**config.mk**
```make
export PLATFORM = asap7
export DESIGN_NAME = fifo_wr_arbiter
export DESIGN_NICKNAME = d
export VERILOG_FILES = /design/src/rtl/fifo_wr_arbiter.sv
export SDC_FILE = /design/constraint.sdc
export NUM_CORES = 1
export LEC_CHECK = 0
export ABC_AREA = 1
export BUFFER_PORTS_ARGS = -buffer_cell BUFx2_ASAP7_75t_R
export CAP_MARGIN = 20
export CORE_MARGIN = 1
export CORE_UTILIZATION = 42
export CORNER = WC
export CTS_CLUSTER_DIAMETER = 15
export CTS_CLUSTER_SIZE = 8
export DETAILED_ROUTE_END_ITERATION = 10
export GPL_TIMING_DRIVEN = 0
export HOLD_SLACK_MARGIN = 12.0
export PLACE_DENSITY = 0.89
export SLEW_MARGIN = 25
export SYNTH_ARGS = -nofsm -noshare
export SYNTH_HDL_FRONTEND = slang
export SYNTH_SLANG_ARGS = --single-unit
```
**constraint.sdc**
```tcl
# times in ps, capacitances in fF
create_clock -name clk -period 510 [get_ports clk]
set_input_delay 51 -clock clk [delete_from_list [all_inputs] [get_ports clk]]
set_output_delay 51 -clock clk [all_outputs]
set_load 1 [all_outputs]
```
**src/rtl/fifo_wr_arbiter.sv**
```systemverilog
// Round-robin write-port arbiter: shares one synchronous FIFO write port between
// CHANNELS req/ack producers, granting bounded bursts and honouring the FIFO full flag.
module fifo_wr_arbiter #(
    parameter int CHANNELS  = 4,
    parameter int DATA_BITS = 32,
    parameter int BURST_MAX = 4,
    parameter int CH_BITS   = 2
) (
    input  logic                          clk,
    input  logic                          rst,
    input  logic [CHANNELS-1:0]           req,
    input  logic [CHANNELS*DATA_BITS-1:0] data_in,
    output logic [CHANNELS-1:0]           ack,
    output logic                          fifo_en_w,
    output logic [DATA_BITS-1:0]          fifo_data_w,
    input  logic                          fifo_full_w,
    output logic [CH_BITS-1:0]            grant_id,
    output logic                          busy
);

    typedef enum logic {
        IDLE,
        GRANT
    } state_t;

    state_t             state;
    logic [7:0]         burst_cnt;
    logic               wr;
    logic               found;
    logic [CH_BITS-1:0] next_id;
    logic [CH_BITS-1:0] idx;

    // Search starts one past the last grant so every requester is reached within CHANNELS grants.
    always_comb begin
        found   = 1'b0;
        next_id = grant_id;
        idx     = '0;
        for (int unsigned k = 1; k <= CHANNELS; k++) begin
            idx = CH_BITS'((32'(grant_id) + k) % CHANNELS);
            if (!found && req[idx]) begin
                found   = 1'b1;
                next_id = idx;
            end
        end
    end

    assign wr          = ~rst & (state == GRANT) & req[grant_id] & ~fifo_full_w;
    assign fifo_en_w   = wr;
    assign fifo_data_w = data_in[32'(grant_id) * DATA_BITS +: DATA_BITS];

    always_comb begin
        ack = '0;
        if (wr) ack[grant_id] = 1'b1;
    end

    always_ff @(posedge clk) begin
        if (rst) begin
            state     <= IDLE;
            grant_id  <= CH_BITS'(CHANNELS - 1);
            burst_cnt <= '0;
            busy      <= 1'b0;
        end else begin
            case (state)
                IDLE: begin
                    if (found) begin
                        grant_id  <= next_id;
                        burst_cnt <= '0;
                        state     <= GRANT;
                        busy      <= 1'b1;
                    end
                end
                GRANT: begin
                    if (!req[grant_id]) begin
                        state <= IDLE;
                        busy  <= 1'b0;
                    end else if (wr) begin
                        if (burst_cnt == 8'(BURST_MAX - 1)) begin
                            state <= IDLE;
                            busy  <= 1'b0;
                        end else begin
                            burst_cnt <= burst_cnt + 8'd1;
                        end
                    end
                end
                default: begin
                    state <= IDLE;
                    busy  <= 1'b0;
                end
            endcase
        end
    end

endmodule

```
* Word level (Yosys, flattened, before mapping)
Cells that the tools add are included.
** Word-level totals
- Register bits :: 12
- Bits of input ports :: 135
- Output and inout bits :: 40
- Word-level logic and storage cells :: 76
** Operators by class
- Muxes and demuxes :: 36
- Add/sub/neg operators :: 5
- Shift-type cells :: 1
- Eq/ne operators :: 7
- Reductions and logical operators :: 11
- Order comparisons :: 6
- Bitwise gates (word level) :: 6
** Operators by type and width (number)
- variable part select 128 x 8 -> 32 bit :: 1
- 2-to-1 mux 8 bit :: 4
- 2-to-1 mux 1 bit :: 18
- one-hot mux 8 bit (2 select lines) :: 1
- < comparator 2 x 3 -> 1 bit, second input constant :: 5
- binary-select mux 1 bit (select 2 bit) :: 5
- adder 8 x 1 -> 8 bit, second input constant :: 1
- equality test 8 x 2 -> 1 bit, second input constant :: 1
- 2-to-1 mux 2 bit :: 4
- inequality test 2 bit, second input constant :: 3
- AND reduction 3 bit :: 2
- adder 2 x 1 -> 2 bit, second input constant :: 2
- adder 2 bit, second input constant :: 2
- logical AND 1 bit :: 4
- 2-to-1 mux 4 bit :: 1
- one-hot mux 1 bit (2 select lines) :: 2
- AND reduction 4 bit :: 1
- nonzero test 4 bit :: 1
- bitwise AND 1 bit :: 3
- logical NOT 1 bit :: 3
- inequality test 3 x 2 -> 1 bit, second input constant :: 1
- inequality test 3 bit, second input constant :: 1
- NOT 1 bit :: 3
- demux 1 bit (select 2 bit) :: 1
- 2 further kinds :: 2

* Logic depth before layout (Yosys ltp)
- Depth after elaboration :: 15
- Depth in mapped cells :: 10
- Mapped depth without buffers :: 10

* Worst setup path after synthesis
Ideal clock, no wire load.
- Kind :: reg-to-reg
- Start :: register grant_id[0]
- End :: register burst_cnt[0]
- Library setup time :: 29.9 ps
- Buffers on the path :: 2
- Stages on the path, launching flop included :: 10
- Setup slack :: 71.0 ps
- Clock period less this slack :: 439.0 ps
- Data required time :: 480.1 ps
- Data arrival time :: 409.1 ps
- Cells stage by stage :: DFFHQNx1 -> BUFx12f -> XOR2x2 -> OAI21x1 -> NAND2x1 -> NAND3x1 -> AOI21x1 -> BUFx3 -> NAND3x1 -> AOI21x1
** On the way
- Word-level cells in the longest chain between the ends :: 15
- Elaborated cells between the ends (all ways) :: 30
- Classes of those cells :: 4 x add/sub; 3 x eq/ne; 14 x mux; 2 x bitwise; 7 x reduce/logical
** RTL lines
- from (decl) :: RTL line 17 : output logic [CH_BITS-1:0] grant_id,
- from (signal assigned) :: RTL line 59 : grant_id <= CH_BITS'(CHANNELS - 1);
- from (signal assigned) :: RTL line 66 : grant_id <= next_id;
- adder 2 x 1 -> 2 bit :: RTL line 39 : idx = CH_BITS'((32'(grant_id) + k) % CHANNELS);
- binary-select mux 1 bit (select 2 bit) :: RTL line 40 : if (!found && req[idx]) begin
- 2-to-1 mux 1 bit (implied by the code) :: RTL line 40
- 2-to-1 mux 1 bit :: RTL line 40
- logical NOT 1 bit :: RTL line 40
- logical AND 1 bit :: RTL line 40
- 2-to-1 mux 1 bit :: RTL line 40
- logical NOT 1 bit :: RTL line 40
- logical AND 1 bit :: RTL line 40
- 2-to-1 mux 1 bit :: RTL line 40
- logical NOT 1 bit :: RTL line 40
- logical AND 1 bit :: RTL line 40
- 2-to-1 mux 1 bit :: RTL line 40
- inequality test 2 bit (no source line)
- AND reduction 4 bit (no source line) *
- to (signal assigned) :: RTL line 81 : burst_cnt <= burst_cnt + 8'd1;
- to (decl) :: RTL line 27 : logic [7:0] burst_cnt;
Every way passes the cells marked *; elsewhere a longest branch is shown, timed or not. The select of a mux whose other input is x is not followed.
A chain may end at the register's enable or synchronous reset.

* Worst setup path after layout
- Start :: register grant_id[0]
- End :: output fifo_data_w[25]
** On the way
- Word-level cells in the longest chain between the ends :: 1
** RTL lines
- variable part select 128 x 8 -> 32 bit :: RTL line 49 : assign fifo_data_w = data_in[32'(grant_id) * DATA_BITS +: DATA_BITS];
- to (decl) :: RTL line 15 : output logic [DATA_BITS-1:0] fifo_data_w,
No other way between the ends.

==> results.sh <==
export IMPL_outcome="complete, no violations"
export IMPL_irDropWorstVdd_v=0.00244
export IMPL_critPathCaptureType="primary output"
export IMPL_crit_type="reg -> out"
export IMPL_rsz0062_at_grt="no"
export IMPL_layout_common_cells="191 x BUFx2, 32 x AO22x1, 32 x AO221x1"
export IMPL_leakage_nw=453
export IMPL_synth_simple_area_share_pct=23.7
export IMPL_setup_viol=0
export IMPL_pwr_share_clk_pct=5.0
export IMPL_ys_warnings_count=1
export IMPL_period_share_pct=94.5
export IMPL_syn_nets=358
export IMPL_sw_frac_of_total_pct=47.0
export IMPL_setup_ws_ps=28.2
export IMPL_placed_area_sq_um=41.2
export IMPL_routed_wl_microns=994
export IMPL_numCtsBuffers=3
export IMPL_cts_path_max_buffers=2
export IMPL_antenna_diode_count=0
export IMPL_final_area_sq_um=41.7
export IMPL_drive_gt1_share_pct=54.9
export IMPL_tightest_slew_ps=103
export IMPL_final_setup_tns_ps=0
export IMPL_synth_comb_area_leader="compound AO/OA/AOI/OAI gates"
export IMPL_fmax_mhz=2080
export IMPL_drcViolationCount=0
export IMPL_crit_required_ps=459
export IMPL_internal_power_mw=0.160
export IMPL_finalMaxSlewViolations=0
export IMPL_yosysSeqAreaShare_pct=13.0
export IMPL_grt_max_degree=11
export IMPL_wl_m3_microns=453
export IMPL_mostFrequentLayoutCell="BUFx2"
export IMPL_avgSynthCellArea_sq_um=0.121
export IMPL_cp_start_kind="register"
export IMPL_power_frac_comb_pct=84.4
export IMPL_first_iter_violations=79
export IMPL_die_x_microns=10.0
export IMPL_synth_top_cell_by_area="AO221x1"
export IMPL_via_per_inst=6.92
export IMPL_synthTopCellsByArea="AO221x1 17%, AO22x1 16%, DFFHQNx1 13%, AOI21x1 8.2%, NOR2x1 7.8%"
export IMPL_worstPathCellList="BUFx12 > AND2x2 > BUFx2 > AO22x1 > AO221x1 > BUFx2"
export IMPL_dp_hpwl_microns=859
export IMPL_path_common_cell="BUFx2"
export IMPL_synth_compound_area_share_pct=51.5
export IMPL_ctsHtreeMaxLevel=1
export IMPL_core_sq_um=62.2
export IMPL_hold_path_class="in -> reg"
export IMPL_die_area_sq_um=100
export IMPL_final_cells=459
export IMPL_maxSlewHeadroom_pct=67.8
export IMPL_syn_to_final_growth_pct=54.8
export IMPL_ant_nets=0
export IMPL_rows=29
export IMPL_yosys_area_share_adder_pct=0
export IMPL_num_vias=3177
export IMPL_period_minus_slack_ps=482
export IMPL_critPathArrivalTime_ps=431
export IMPL_maxCapViolCount=0
export IMPL_synth_xor_area_share_pct=2.38
export IMPL_grt_usage_pct=11.6
export IMPL_grt_ovfl_total=0
export IMPL_wl_m4_microns=156
export IMPL_dp_slack_ps=42.2
export IMPL_die_h_microns=10.0
export IMPL_syn_inst=223
export IMPL_initial_core_util_pct=43.3
export IMPL_dp_cells=454
export IMPL_power_density_nw_per_um2=7260
export IMPL_num_io_pins=175
export IMPL_io_buffers=173
export IMPL_dr_pass1_iters=4
export IMPL_critPathMaxFanout=10
export IMPL_clkTransAtPathRegs_ps=35
export IMPL_p_seq_share_pct=10.6
export IMPL_max_stage_delay_ps=96
export IMPL_grt_pass1_vias=3037
export IMPL_gp_congestion=0.599
export IMPL_switching_power_mw=0.142
export IMPL_worstSkewPairLatency_ps=62
export IMPL_fin_nets=537
export IMPL_wl_per_cell_microns=2.17
export IMPL_syn_cell_area_sq_um=26.9
export IMPL_finalClockSkew_ps=4.74
export IMPL_cts_tree="built"
export IMPL_clkSinkCount=12
export IMPL_crit_path_top_delay_cell="DFFHQNx1"
export IMPL_hold_violations=0
export IMPL_synth_top_area_share_pct=17.3
export IMPL_ys_ff_latch=12
export IMPL_root_buffer="BUFx2"
export IMPL_grt_pass1_wl_microns=1480
export IMPL_drt_m2_wl_microns=298
export IMPL_synth_cell_type_count=25
==> cell type report <==
class	count	area, sq um
repair buffers	174	12.8
inverters	19	0.962
multi-input cells	174	20.9
clock buffers	4	0.335
flip-flops and latches	12	3.50
well taps	58	1.69
fillers	345	20.5
plain buffers	18	1.56
==> state kept, by name (all words and copies together) (netlist names) <==
signal	cells
busy	1
state	1
grant_id	2
burst_cnt	8
==> worst max-delay path, delay by kind of cell, from the launching register on <==
family	cells	cell delay, ps
and+or+nand+nor	1	43
AOI/OAI and AO/OA	2	95
DFF	1	96
buffers and inverters	3	134
==> worst paths after layout <==
check | from | end | slack [ps] | depth (start not counted)
max | grant_id[0] | fifo_data_w[25] | 28 | 6
min | rst | grant_id[0] | 27 | 3
max reg2reg | grant_id[0] | burst_cnt[2] | 49 | 10
min reg2reg | busy | busy | 78 | 1
==> power groups by stage <==
stage / Sequential [mW] / Combinational (mW) / Clock [mW]
finish: 0.0320 / 0.256 / 0.0151
global route: 0.0321 / 0.267 / 0.0162
CTS: 0.0330 / 0.254 / 0.0151
detailed placement: 0.0339 / 0.253 / 0
global placement: 0.0339 / 0.251 / 0
floorplan: 0.0337 / 0.178 / 0
==> synthesized netlist by cell type, drive strengths merged <==
master  instances
NOR2           25
INV            19
OR2             1
AO22           32
XNOR2           1
AO221          32
XOR2            3
OAI21          17
AND2            4
AND3            7
NAND2          16
AO21            2
BUF            18
AOI21          19
OA21            6
DFFHQN         12
NAND3           9
==> timing repair <==
action / CTS / global route
resized for setup: 0 / 1
endpoints found under the setup margin: 0 / 2
setup buffers: 0 / 1
hold buffers: 0 / 0
==> through the flow <==
stage	util [%]	hold WS (ps)	power, mW
after floorplan	-	75.6	0.212
after global placement	66.3	78.1	0.285
after detailed placement	66.3	79.2	0.287
after CTS	66.9	26.3	0.302
after global routing	67.0	26.2	0.316
final	67.0	26.7	0.303
==> logic make-up after synthesis <==
kind of cell | after synthesis
AND/OR/NAND/NOR | 62
flip-flops | 12
XOR/XNOR | 4
AO/OA/AOI/OAI | 108
buffers and inverters | 37
==> layer usage <==
layer | track usage [%] | up-vias | share of wire [%]
M1 | - | 1207 | -
M2 | 23.5 | 1582 | 30
M3 | 23.5 | 291 | 46
M4 | 3.86 | 97 | 16
M5 | 5.48 | 0 | 8.6
M6 | 0 | 0 | 0
M7 | 0 | - | 0
Note: power is estimated with default switching activity, not from simulation.
